<file path="src/rtl/sr_latch_pkg.sv">
// sr_latch_pkg: command encoding and reset values shared by the latch bank
package sr_latch_pkg;
  typedef enum logic [1:0] {
    CMD_HOLD   = 2'b00,
    CMD_RESET  = 2'b01,
    CMD_SET    = 2'b10,
    CMD_FORBID = 2'b11
  } sr_cmd_t;
  localparam logic Q_RST  = 1'b0;
  localparam logic QB_RST = 1'b1;
endpackage

</file>
<file path="src/rtl/sr_latch_if.sv">
// sr_latch_if: active-low set/reset inputs and latch outputs of a WIDTH-bit bank
interface sr_latch_if #(parameter int WIDTH = 1);
  logic [WIDTH-1:0] s0;
  logic [WIDTH-1:0] s1;
  logic [WIDTH-1:0] r0;
  logic [WIDTH-1:0] r1;
  logic [WIDTH-1:0] q;
  logic [WIDTH-1:0] q_bar;
  logic [WIDTH-1:0] illegal;
  logic [WIDTH-1:0] race_err;
  modport master (output s0, s1, r0, r1, input q, q_bar, illegal, race_err);
  modport slave (input s0, s1, r0, r1, output q, q_bar, illegal, race_err);
endinterface

</file>
<file path="src/rtl/sr_latch_cell.sv">
// sr_latch_cell: one NAND-style SR latch bit with registered command and race tracking
module sr_latch_cell
  import sr_latch_pkg::*;
#(
  parameter bit RACE_RESOLVE = 1'b0
) (
  input  logic clk,
  input  logic rst_n,
  input  logic i_s0,
  input  logic i_s1,
  input  logic i_r0,
  input  logic i_r1,
  output logic o_q,
  output logic o_q_bar,
  output logic o_illegal,
  output logic o_race_err
);
  sr_cmd_t w_cmd;
  logic    w_race;
  logic    r_q;
  logic    r_q_bar;
  logic    r_forbid;
  logic    r_race;
  assign w_cmd  = sr_cmd_t'({~(i_s0 & i_s1), ~(i_r0 & i_r1)});
  // leaving FORBID straight into HOLD is the metastable race; resolve it deterministically
  assign w_race = r_forbid && (w_cmd == CMD_HOLD);
  always_ff @(posedge clk or negedge rst_n) begin
    if (!rst_n) begin
      r_q      <= Q_RST;
      r_q_bar  <= QB_RST;
      r_forbid <= 1'b0;
      r_race   <= 1'b0;
    end else begin
      r_q      <= w_race ? RACE_RESOLVE : (w_cmd == CMD_HOLD) ? r_q : (w_cmd != CMD_RESET);
      r_q_bar  <= w_race ? ~RACE_RESOLVE : (w_cmd == CMD_HOLD) ? r_q_bar : (w_cmd != CMD_SET);
      r_forbid <= (w_cmd == CMD_FORBID);
      r_race   <= r_race | w_race;
    end
  end
  assign o_q        = r_q;
  assign o_q_bar    = r_q_bar;
  assign o_illegal  = r_forbid;
  assign o_race_err = r_race;
endmodule

</file>
<file path="src/rtl/sr_latch.sv">
// sr_latch: bank of WIDTH independent clocked NAND-style SR latch bits
module sr_latch
  import sr_latch_pkg::*;
#(
  parameter int WIDTH        = 1,
  parameter bit RACE_RESOLVE = 1'b0
) (
  input logic        clk,
  input logic        rst_n,
  sr_latch_if.slave  bus
);
  for (genvar i = 0; i < WIDTH; i++) begin : g_bit
    sr_latch_cell #(.RACE_RESOLVE(RACE_RESOLVE)) u_cell (
      .clk        (clk),
      .rst_n      (rst_n),
      .i_s0       (bus.s0[i]),
      .i_s1       (bus.s1[i]),
      .i_r0       (bus.r0[i]),
      .i_r1       (bus.r1[i]),
      .o_q        (bus.q[i]),
      .o_q_bar    (bus.q_bar[i]),
      .o_illegal  (bus.illegal[i]),
      .o_race_err (bus.race_err[i])
    );
  end
endmodule

</file>
<file path="src/flat_wrapper.sv">
// flat-port wrapper written by rule: the top's interface ports become plain ports
module sr_latch_flat import sr_latch_pkg::*;
#(
  parameter int WIDTH        = 1,
  parameter bit RACE_RESOLVE = 1'b0
)
  (clk, rst_n, bus_s0, bus_s1, bus_r0, bus_r1, bus_q, bus_q_bar, bus_illegal, bus_race_err);
  sr_latch_if #(.WIDTH(WIDTH)) bus_i ();
  input logic clk;
  input logic rst_n;
  input wire logic [$bits(bus_i.s0)-1:0] bus_s0;
  input wire logic [$bits(bus_i.s1)-1:0] bus_s1;
  input wire logic [$bits(bus_i.r0)-1:0] bus_r0;
  input wire logic [$bits(bus_i.r1)-1:0] bus_r1;
  output wire logic [$bits(bus_i.q)-1:0] bus_q;
  output wire logic [$bits(bus_i.q_bar)-1:0] bus_q_bar;
  output wire logic [$bits(bus_i.illegal)-1:0] bus_illegal;
  output wire logic [$bits(bus_i.race_err)-1:0] bus_race_err;
  assign bus_i.s0 = bus_s0;
  assign bus_i.s1 = bus_s1;
  assign bus_i.r0 = bus_r0;
  assign bus_i.r1 = bus_r1;
  assign bus_q = bus_i.q;
  assign bus_q_bar = bus_i.q_bar;
  assign bus_illegal = bus_i.illegal;
  assign bus_race_err = bus_i.race_err;
  sr_latch #(.WIDTH(WIDTH), .RACE_RESOLVE(RACE_RESOLVE)) u_core (.clk(clk), .rst_n(rst_n), .bus(bus_i));
endmodule
</file>
<file path="config.mk">
export PLATFORM = asap7
export DESIGN_NAME = sr_latch_flat
export DESIGN_NICKNAME = d
export VERILOG_FILES = /design/src/rtl/sr_latch_pkg.sv /design/src/rtl/sr_latch_if.sv /design/src/rtl/sr_latch_cell.sv /design/src/rtl/sr_latch.sv /design/src/flat_wrapper.sv
export SDC_FILE = /design/constraint.sdc
export NUM_CORES = 1
export LEC_CHECK = 0
export BUFFER_PORTS_ARGS = -buffer_cell BUFx2_ASAP7_75t_R
export CORE_AREA = 1 1 5.1 5.3
export CORNER = WC
export CTS_CLUSTER_DIAMETER = 30
export DETAILED_ROUTE_END_ITERATION = 10
export DIE_AREA = 0 0 6.1 6.3
export GPL_TIMING_DRIVEN = 0
export PLACE_DENSITY = 0.43
export SYNTH_ARGS = -nofsm -noshare
export SYNTH_HDL_FRONTEND = slang
export SYNTH_SLANG_ARGS = --single-unit
</file>
<file path="constraint.sdc">
# times in ps, capacitances in fF
create_clock -name clk -period 373 [get_ports clk]
set_input_delay 18.65 -clock clk [delete_from_list [all_inputs] [get_ports clk]]
set_output_delay 18.65 -clock clk [all_outputs]
set_load 0.5 [all_outputs]
</file>
After elaboration in Yosys (flattened, before gate mapping) --
Index checks and enable logic that the tools add are counted.
Word-level totals: bits in registers 4, word-level logic and storage cells 19, bits of input ports 6
Operators by class: bitwise logic cells 5, equal/unequal tests 4, mux-type cells 4, reductions and logical operators 2
Operators with widths (count):
- $mux 1 | 4
- $ne 2x2->1 const B | 2
- $and 1x1->1 | 2
- $eq 2x2->1 const B | 1
- $logic_not 2->1 | 1
- $ne 2x1->1 const B | 1
- $not 1->1 | 2
- $logic_and 1x1->1 | 1
- $or 1x1->1 | 1

Depth between registers and ports, before layout --
Gate-level depths: netlist (run 1).
depth in word-level cells 5, mapped depth 2, mapped depth without buffers 2

Worst setup path before layout (run 1) --
Ideal clock, no wire load.
path kind reg-to-reg, start register u_core.g_bit[0].u_cell.r_forbid, end register u_core.g_bit[0].u_cell.r_q_bar, clock period less this slack 190.3 ps, path slack 182.7 ps, arrival 153.7 ps, path buffers 0, data required time 336.3 ps, setup time 36.7 ps, cell stages (with the launch flop) 3, cell sequence DFFASRHQNx1 > AND2x2 > OAI21x1
On the way: word-level cells in the longest chain between the ends 2, elaborated cells between the ends (all ways) 3, classes of those cells eq/ne (1); mux (1); reduce/logical (1)
Ends and longest elaborated chain:
- start, declared | line sr_latch_cell.sv:22 | logic r_forbid;
- start signal, assigned | line sr_latch_cell.sv:36 | r_forbid <= (w_cmd == CMD_FORBID);
- $logic_and 1x1->1 * | line sr_latch_cell.sv:26 | assign w_race = r_forbid && (w_cmd == CMD_HOLD);
- $ne 2x2->1 (no line) / $mux 1 (equally long branches)
- end signal, assigned | line sr_latch_cell.sv:35 | r_q_bar <= w_race ? ~RACE_RESOLVE : (w_cmd == CMD_HOLD) ? r_q_bar : (w_cmd != CMD_SET);
- end, declared | line sr_latch_cell.sv:21 | logic r_q_bar;
Mark *: on every way between the ends. The rest lies on a longest branch, timed or not. A chain may end at the register's enable or synchronous reset.

Worst setup path in the final report (run 1) --
start register u_core.g_bit[0].u_cell.r_forbid, end output port bus_illegal
RTL lines:
- end, declared | line flat_wrapper.sv:17 | output wire logic [$bits(bus_i.illegal)-1:0] bus_illegal;
No word-level cell between the ends.

==> out/qor.csv, run 1 <==
stage;metric;value;unit
routing;via_per_inst;3.27;
grt;grt_util_all_layers;2.16;%
clocking;numCtsBuffers;3;
worst_setup_path;crit_path_start_kind;flip-flop;
worst_setup_path;cp-end-kind;primary output;
timing;setup_violations;0;
power;p_leak;37.7;nW
grt;grt_max_degree;5;
worst_setup_path;path_max_fanout;3;
synthesis;ys.warnings.count;1;
placed_design;gp_congestion;0.469;
placed_design;dp_cells;59;
synthesis;avgSynthCellArea;0.157;sq um
cells_and_area;antenna_cells;0;
worst_setup_path;r2r-start;u_core.g_bit[0].u_cell.o_illegal$_DFF_PN0_;
cells_and_area;post-route-util;29.5;%
timing;slew_violations;0;
timing;finalCritPeriodShare;60.4;%
clocking;cts_sinks;4;
cells_and_area;drive_gt1_share;55.6;%
floorplanning;io-pin-count;10;
routing;drt-pass1-iter-count;1;
worst_setup_path;rrSetupSlack;178;ps
power;powerDensity;5230;nW/um^2
min_path;hp-class;primary input to asynchronous set/reset pin;
placed_design;dp_hpwl;42.1;microns
clocking;path_clk_slew;14;ps
floorplanning;fp.dieH;6.30;microns
placed_design;numPortBuffers;9;
timing;setup_tns;0;ps
synthesis;synthDistinctLibCells;10;
cells_and_area;final_common_cell;BUFx2;
routing;wl_per_cell;0.742;microns
synthesis;yosysSeqAreaShare;56.8;%
grt;grt_overflow_total;0;
cells_and_area;nNetsFinal;44;
timing;skew;1.74;ps
routing;num_vias;216;
clocking;root_buffer;BUFx2;
clocking;cts_setup_buffers;0;
worst_setup_path;r2r-end;u_core.g_bit[0].u_cell.o_q_bar$_DFFE_PN1P_;
grt;grt_pass1_vias;226;
clocking;cts_tree;built;
timing;hold_viol_final;0;
clocking;h-tree-depth;1;
floorplanning;coreArea;16.4;sq um
floorplanning;fp.dieArea;38.4;sq um
power;ir_drop;1.08;mV
synthesis;postSynthCellCount;17;
routing;drc;0;
job;cap_viol_max_count;0;
worst_setup_path;critical_path_class;flip-flop to primary output;
synthesis;synth_seq_cells;4;
cells_and_area;fin_cells;66;
run_status;status;completed;
worst_setup_path;crit_required;354;ps
timing;max_slew_margin;83.2;%
grt;grt_pass1_wl;89;microns
clocking;insertion_delay;49;ps
routing;ant_nets;0;
worst_setup_path;crit_arrival;207;ps
cells_and_area;final_cell_mix;BUFx2, INVx1, DFFASRHQNx1, TIEHIx1, AND2x2;
floorplanning;start_util;16.3;%
routing;first_iter_violations;0;
timing;timing.fmax;4440;MHz
floorplanning;die_x;6.10;microns
timing;tightest_slew;53.7;ps
clocking;clk_path_buf_depth;2;
synthesis;syn_area;2.67;sq um
floorplanning;rows;15;
worst_setup_path;r2r_cells;2;
timing;rsz0062_at_grt;false;
cells_and_area;syn2layout_area_growth;81.4;%
routing;routed_wirelength;49;microns
timing;fin_crit;225;ps
==> through the flow <==
stage	power [W]	hold WS, ps	area [sq um]	setup WS, ps
after detailed placement	0.0000149	12.6	4.33	178
after global routing	0.0000268	3.54	4.84	137
final	0.0000253	4.16	4.84	148
after floorplan	0.0000126	-24.2	2.80	183
after CTS	0.0000257	3.77	4.84	144
after global placement	0.0000149	11.9	4.33	178
==> metal layers <==
layer | routed length (microns) | vias up | global-route usage [%]
M1 | - | 87 | -
M2 | 19 | 113 | 3.49
M3 | 18 | 12 | 2.85
M4 | 8 | 4 | 2.18
M5 | 3 | 0 | 2.61
M6 | 0 | 0 | 0
M7 | 0 | - | 0
==> where the power goes <==
part	total, W	leakage (nW)	switching (W)	internal [W]
logic	0.00000498	23.7	0.00000216	0.00000279
registers	0.0000103	11.2	0.000000387	0.00000990
clock network	0.0000100	2.83	0.00000374	0.00000628
total	0.0000253	37.7	0.00000629	0.0000190
==> sequential cells by signal (all words and copies together), names as in the netlist <==
register,cells
u_core.g_bit.u_cell.o_q,1
u_core.g_bit.u_cell.o_race_err,1
u_core.g_bit.u_cell.o_illegal,1
u_core.g_bit.u_cell.o_q_bar,1
==> how the worst max path moves through the flow <==
stage / start / end / slack, ps
final: u_core.g_bit[0].u_cell.o_illegal$_DFF_PN0_ / bus_illegal / 148
after global routing: u_core.g_bit[0].u_cell.o_illegal$_DFF_PN0_ / bus_illegal / 137
after CTS: u_core.g_bit[0].u_cell.o_illegal$_DFF_PN0_ / bus_illegal / 144
after detailed placement: u_core.g_bit[0].u_cell.o_illegal$_DFF_PN0_ / u_core.g_bit[0].u_cell.o_q_bar$_DFFE_PN1P_ / 178
after global placement: u_core.g_bit[0].u_cell.o_illegal$_DFF_PN0_ / u_core.g_bit[0].u_cell.o_q_bar$_DFFE_PN1P_ / 178
after floorplan: u_core.g_bit[0].u_cell.o_illegal$_DFF_PN0_ / u_core.g_bit[0].u_cell.o_q_bar$_DFFE_PN1P_ / 183
==> area by class of cell <==
| cell class | instances | area (sq um) |
|---|---|---|
| well taps | 30 | 0.875 |
| flip-flops and latches | 4 | 1.52 |
| tie cells | 4 | 0.175 |
| fillers | 86 | 11.6 |
| multi-input cells | 8 | 0.933 |
| inverters | 4 | 0.175 |
| clock buffers | 3 | 0.219 |
| repair buffers | 13 | 0.948 |
==> critical path, cell delays in order, from the launching register on <==
cell and delay, ps:
DFFASRHQNx1 101, INVx1 26, BUFx2 31
==> cells in the mapped netlist (all sizes together) <==
cell type | count | area, sq um
NAND2 | 1 | 0.0875
TIEHI | 1 | 0.0437
AOI21 | 1 | 0.117
AO31 | 1 | 0.233
AO21 | 1 | 0.102
OAI21 | 1 | 0.117
INV | 4 | 0.175
AND2 | 2 | 0.175
DFFASRHQN | 4 | 1.52
AND4 | 1 | 0.102
==> cells by family after synthesis <==
| family | after synthesis | synth area share, % |
|---|---|---|
| DFF | 4 | 56.8 |
| and+or+nand+nor | 4 | 13.7 |
| other | 1 | 1.64 |
| AOI/OAI and AO/OA | 4 | 21.3 |
| buffers and inverters | 4 | 6.56 |
==> timing repair <==
item | 4_1_cts | 5_1_grt
endpoints found under the hold margin | 5 | 0
hold buffers | 4 | 0
gates resized for setup | 0 | 0
Note: power is estimated with default switching activity, not from simulation.
==> inputs of run 2 (changes only) <==
==> constraint.sdc (replaced) <==
# times in ps, capacitances in fF
create_clock -name clk -period 230 [get_ports clk]
set_input_delay 11.5 -clock clk [delete_from_list [all_inputs] [get_ports clk]]
set_output_delay 11.5 -clock clk [all_outputs]
set_load 0.5 [all_outputs]
==> out/qor.csv, run 2 (synthesized netlist as in run 1, its figures left out) <==
stage;metric;value;unit;change
run_status;status;completed;;
worst_setup_path;path_max_fanout;3;;unchanged
grt;grt_max_degree;5;;unchanged
placed_design;gp_congestion;0.469;;unchanged
timing;fin_ws;11.8;ps;-136 ps
power;p_leak;38.7;nW;+2.5%
clocking;cts_resized;0;;unchanged
cells_and_area;nFillCells;86;;unchanged
routing;drc;0;;unchanged
timing;finalCritPeriodShare;94.9;%;
routing;drt-m2-wl;18;microns;-5.3%
worst_setup_path;critPathTopFamily;flip-flops;;
worst_setup_path;slowest_stage;DFFASRHQNx1;;
power;powerDensity;8390;nW/um^2;+61%
grt;grt_overflow_total;0;;unchanged
timing;slew_violations;0;;unchanged
clocking;root_buffer;BUFx2;;
clocking;clk_path_buf_depth;2;;unchanged
worst_setup_path;r2r_cells;2;;unchanged
min_path;hp-class;primary input to flip-flop;;
worst_setup_path;crit_arrival;207;ps;about the same
floorplanning;coreArea;16.4;sq um;unchanged
min_path;whs_path_depth;3;;
grt;grt_pass1_vias;232;;+2.7%
power;ir_drop;1.75;mV;+62%
timing;setup_violations;0;;unchanged
grt;grt_util_all_layers;2.16;%;unchanged
cells_and_area;antenna_cells;0;;unchanged
cells_and_area;final_cell_mix;BUFx2, INVx1, DFFASRHQNx1, TIEHIx1, AND2x2;;
clocking;h-tree-depth;1;;unchanged
worst_setup_path;cp.depth;2;;unchanged
clocking;cts_tree;built;;
timing;max_slew_margin;83.2;%;unchanged
cells_and_area;final_common_cell;BUFx2;;
placed_design;dp_hpwl;42.1;microns;unchanged
timing;rsz0062_at_grt;false;;
routing;num_vias;220;;+1.9%
floorplanning;rows;15;;unchanged
floorplanning;start_util;16.3;%;unchanged
job;cap_viol_max_count;0;;unchanged
floorplanning;fp.dieH;6.30;microns;unchanged
placed_design;place_worst_setup_slack;34.5;ps;-143 ps
floorplanning;die_x;6.10;microns;unchanged
clocking;numCtsBuffers;3;;unchanged
routing;wl_m3;18;microns;unchanged
timing;skew;1.74;ps;unchanged
clocking;cts_sinks;4;;unchanged
cells_and_area;syn2layout_area_growth;84.2;%;
routing;ant_nets;0;;unchanged
routing;drt-pass1-iter-count;1;;unchanged
timing;setup_tns;0;ps;unchanged
worst_setup_path;crit_chain;INVx1 > BUFx2;;
grt;grt_pass1_wl;89;microns;unchanged
clocking;path_clk_slew;14;ps;about the same
worst_setup_path;critical_path_class;flip-flop to primary output;;
timing;fin_crit;218;ps;
timing;tightest_slew;53.7;ps;unchanged
placed_design;numPortBuffers;9;;unchanged
worst_setup_path;crit_required;219;ps;-136 ps
floorplanning;fp.dieArea;38.4;sq um;unchanged
routing;routed_wirelength;49;microns;unchanged
floorplanning;io-pin-count;10;;unchanged
routing;top_layer;M5;;
worst_setup_path;cpPeakStageDelay;101;ps;about the same
cells_and_area;nNetsFinal;45;;+2.3%
worst_setup_path;cp-end-kind;primary output;;
worst_setup_path;worst-path-buf-inv;2;;unchanged
routing;route.m4.wl;9;microns;+13%
routing;via_per_inst;3.28;;+0.33%
worst_setup_path;crit_path_start_kind;flip-flop;;
routing;wl_per_cell;0.731;microns;-1.5%
cells_and_area;drive_gt1_share;56.8;%;+1.2 points
clocking;insertion_delay;49;ps;about the same
routing;first_iter_violations;0;;unchanged
timing;hold_viol_final;0;;unchanged
timing;timing.fmax;4580;MHz;
run 2: cell count changes in the layout (fill, tap and decap cells not counted):
cell | before | now
BUFx2 | 16 | 17
run 2: layer usage:
layer	up-vias	track usage [%]
M7	-	0
M6	0	0
M5	0	2.61
M4	4	2.29
M3	12	2.85
M2	115	3.38
M1	89	-
run 2: worst min-delay path, cell delays in order:
cell and delay (ps):
BUFx2 24, NAND2x1 18, AO31x2 22
run 2: where the power goes:
group          switching [W]  internal [W]   total [W]
Sequential       0.000000627     0.0000161   0.0000167
Combinational     0.00000356    0.00000470  0.00000829
Clock             0.00000606     0.0000102   0.0000163
run 2: what timing repair did:
action,CTS,global route
hold endpoints to repair,5,0
setup buffers,0,0
hold buffers,5,0
run 2: layout make-up:
class | count | area (sq um) | area share [%]
Timing Repair Buffer | 14 | 1.02 | 20.8
Multi-Input combinational cell | 8 | 0.933 | 19.0
Tap cell | 30 | 0.875 | 17.8
Inverter | 4 | 0.175 | 3.56
Tie cell | 4 | 0.175 | 3.56
Clock buffer | 3 | 0.219 | 4.45
Sequential cell | 4 | 1.52 | 30.9
run 2: path summary, 6_finish.rpt:
check / slack, ps / start / end
setup / recovery: 12 / u_core.g_bit[0].u_cell.o_illegal$_DFF_PN0_ / bus_illegal
hold / removal: 4 / bus_s0 / u_core.g_bit[0].u_cell.o_q$_DFFE_PN0P_
setup reg to reg: 35 / u_core.g_bit[0].u_cell.o_illegal$_DFF_PN0_ / u_core.g_bit[0].u_cell.o_q_bar$_DFFE_PN1P_
hold reg to reg: 101 / u_core.g_bit[0].u_cell.o_race_err$_DFF_PN0_ / u_core.g_bit[0].u_cell.o_race_err$_DFF_PN0_
max in group asynchronous: 174 / rst_n / u_core.g_bit[0].u_cell.o_q_bar$_DFFE_PN1P_
min in group asynchronous: 20 / rst_n / u_core.g_bit[0].u_cell.o_q_bar$_DFFE_PN1P_
run 2: metrics by stage:
step	power, W	instance area, sq um	hold WS, ps	cells	util, %
CTS	0.0000419	4.91	3.17	67	30.0
global placement	0.0000241	4.33	4.78	59	26.4
floorplan	0.0000204	2.80	-31.3	20	-
global route	0.0000436	4.91	3.66	67	30.0
finish	0.0000412	4.91	4.41	67	30.0
detailed placement	0.0000242	4.33	5.49	59	26.4
==> inputs of run 3 (changes only) <==
--- a/config.mk
+++ b/config.mk
@@ -5,14 +5,14 @@
 export SDC_FILE = /design/constraint.sdc
 export NUM_CORES = 1
 export LEC_CHECK = 0
-export BUFFER_PORTS_ARGS = -buffer_cell BUFx2_ASAP7_75t_R
 export CORE_AREA = 1 1 5.1 5.3
 export CORNER = WC
 export CTS_CLUSTER_DIAMETER = 30
 export DETAILED_ROUTE_END_ITERATION = 10
 export DIE_AREA = 0 0 6.1 6.3
+export DONT_BUFFER_PORTS = 1
 export GPL_TIMING_DRIVEN = 0
-export PLACE_DENSITY = 0.43
+export PLACE_DENSITY = 0.37
 export SYNTH_ARGS = -nofsm -noshare
 export SYNTH_HDL_FRONTEND = slang
 export SYNTH_SLANG_ARGS = --single-unit
==> out/qor.csv, run 3 (synthesized netlist as in run 1, its figures left out) <==
stage;metric;value;unit;change
routing;wl_per_cell;0.857;microns;+17%
timing;tightest_slew;54.2;ps;+0.464 ps
timing;rsz0062_at_grt;false;;
clocking;root_buffer;BUFx2;;
floorplanning;fp.dieH;6.30;microns;unchanged
routing;drc;0;;unchanged
worst_setup_path;path_max_fanout;3;;unchanged
worst_setup_path;critical_path_class;flip-flop to flip-flop;;
timing;slew_violations;0;;unchanged
cells_and_area;fin_cells;63;;-6.0%
worst_setup_path;rrSetupSlack;34;ps;about the same
worst_setup_path;r2r_cells;2;;unchanged
timing;setup_violations;0;;unchanged
job;cap_viol_max_count;0;;unchanged
grt;grt_overflow_total;0;;unchanged
worst_setup_path;r2r-start;u_core.g_bit[0].u_cell.o_illegal$_DFF_PN0_;;
cells_and_area;syn2layout_area_growth;73.2;%;
power;comb_power_share;17.0;%;-3.1 points
min_path;hp-class;primary input to flip-flop;;
worst_setup_path;crit_path_start_kind;flip-flop;;
min_path;whs_path_depth;2;;-1
min_path;hp-start;bus_r0;;
power;clkPwrFrac;41.4;%;+2.0 points
power;pwr-share-seq;41.5;%;+1.0 points
timing;fin_ws;34.3;ps;+22.5 ps
cells_and_area;drive_gt1_share;51.5;%;-5.2 points
cells_and_area;post-route-util;28.2;%;-1.8 points
timing;hold_viol_final;0;;unchanged
clocking;clk_path_buf_depth;2;;unchanged
run_status;status;completed;;
worst_setup_path;r2r-end;u_core.g_bit[0].u_cell.o_q_bar$_DFFE_PN1P_;;
floorplanning;coreArea;16.4;sq um;unchanged
clocking;path_clk_slew;15;ps;about the same
floorplanning;io-pin-count;10;;unchanged
power;internal_power;0.0000298;W;-3.6%
worst_setup_path;cp-end-kind;flip-flop;;
grt;grt.m4_usage;0.917;%;-1.4 points
clocking;cts_resized;0;;unchanged
power;ir_drop;1.50;mV;-14%
floorplanning;start_util;16.3;%;unchanged
timing;skew;1.60;ps;-0.144 ps
routing;drt-pass1-iter-count;2;;+1
grt;busiest_layer;M3;;
floorplanning;fp.dieArea;38.4;sq um;unchanged
clocking;cts_sinks;4;;unchanged
routing;ant_nets;0;;unchanged
clocking;numCtsBuffers;3;;unchanged
min_path;holdPathEnd;u_core.g_bit[0].u_cell.o_q$_DFFE_PN0P_;;
timing;fin_crit;196;ps;-22.5 ps
worst_setup_path;worstSetupStartpoint;u_core.g_bit[0].u_cell.o_illegal$_DFF_PN0_;;
cells_and_area;fin_area;4.62;sq um;-5.9%
placed_design;gp_congestion;0.476;;+1.4%
power;swShare;25.7;%;+0.87 points
floorplanning;die_x;6.10;microns;unchanged
placed_design;numPortBuffers;0;;-9
cells_and_area;final_common_cell;BUFx2;;
grt;grt_max_degree;5;;unchanged
timing;max_slew_margin;83.1;%;-0.15 points
cells_and_area;final_cell_mix;BUFx2, INVx1, DFFASRHQNx1, TIEHIx1, AND2x2;;
timing;setup_tns;0;ps;unchanged
placed_design;dp_hpwl;43.7;microns;+3.8%
placed_design;placed_area;3.67;sq um;-15%
worst_setup_path;crit_required;247;ps;+29 ps
power;p_leak;34.9;nW;-9.7%
cells_and_area;antenna_cells;0;;unchanged
grt;grt_util_all_layers;2.18;%;+0.021 points
worst_setup_path;crit_arrival;213;ps;+6 ps
clocking;insertion_delay;50;ps;about the same
clocking;cts_tree;built;;
routing;via_per_inst;3.21;;-2.4%
timing;timing.fmax;5110;MHz;+11%
placed_design;dp_cells;50;;-15%
placed_design;place_worst_setup_slack;33.9;ps;-0.634 ps
grt;use_m3;4.23;%;+1.4 points
cells_and_area;nNetsFinal;41;;-8.9%
routing;first_iter_violations;4;;+4
power;powerDensity;8700;nW/um^2;+3.6%
clocking;h-tree-depth;1;;unchanged
grt;use_m2;3.60;%;+0.22 points
power;switching_power;0.0000103;W;+0.88%
routing;routed_wirelength;54;microns;+10%
timing;finalCritPeriodShare;85.1;%;-9.8 points
routing;num_vias;202;;-8.2%
grt;grt_pass1_vias;245;;+5.6%
floorplanning;rows;15;;unchanged
grt;grt_pass1_wl;99;microns;+11%
run 3: changes by cell type in the layout (fill, tap and decap cells not counted):
| cell | change |
|---|---|
| BUFx2 | -4 |
run 3: worst max-delay path: stages (launching register included):
cell         delay (ps)
DFFASRHQNx1         101
AND2x2               45
OAI21x1              17
run 3: layer usage:
layer	vias to the layer above	part of all wire [%]	routed length [microns]
M1	81	-	-
M2	103	35	19
M3	14	46	25
M4	4	9.3	5
M5	0	5.6	3
M6	0	0	0
M7	-	0	0
run 3: power by group through the flow:
| stage | clock network [W] | logic (W) | registers [W] |
|---|---|---|---|
| final | 0.0000167 | 0.00000685 | 0.0000167 |
| after global routing | 0.0000177 | 0.00000740 | 0.0000168 |
| after CTS | 0.0000166 | 0.00000698 | 0.0000167 |
| after detailed placement | 0 | 0.00000400 | 0.0000169 |
| after global placement | 0 | 0.00000393 | 0.0000170 |
| after floorplan | 0 | 0.00000355 | 0.0000169 |
run 3: worst max path at each step:
stage                                                 endpoint  slack (ps)
detailed placement  u_core.g_bit[0].u_cell.o_q_bar$_DFFE_PN1P_          34
floorplan           u_core.g_bit[0].u_cell.o_q_bar$_DFFE_PN1P_          40
CTS                 u_core.g_bit[0].u_cell.o_q_bar$_DFFE_PN1P_          32
global route        u_core.g_bit[0].u_cell.o_q_bar$_DFFE_PN1P_          27
finish              u_core.g_bit[0].u_cell.o_q_bar$_DFFE_PN1P_          34
global placement    u_core.g_bit[0].u_cell.o_q_bar$_DFFE_PN1P_          35
run 3: stage by stage:
stage	hold slack (ps)	total power (W)
floorplan	-31.3	0.0000204
global placement	-30.8	0.0000209
detailed placement	-30.7	0.0000209
CTS	2.71	0.0000403
global route	1.41	0.0000419
finish	2.00	0.0000402
run 3: final cells by class:
cell class                      count  area (sq um)
Timing Repair Buffer               10         0.729
Inverter                            4         0.175
Fill cell                          87          11.8
Tap cell                           30         0.875
Sequential cell                     4          1.52
Tie cell                            4         0.175
Clock buffer                        3         0.219
Multi-Input combinational cell      8         0.933
run 3: what timing repair did:
action                                 in CTS  in global routing
endpoints found under the hold margin       8                  0
setup endpoints to repair                   0                  0
setup buffers                               0                  0
hold buffers                               10                  0
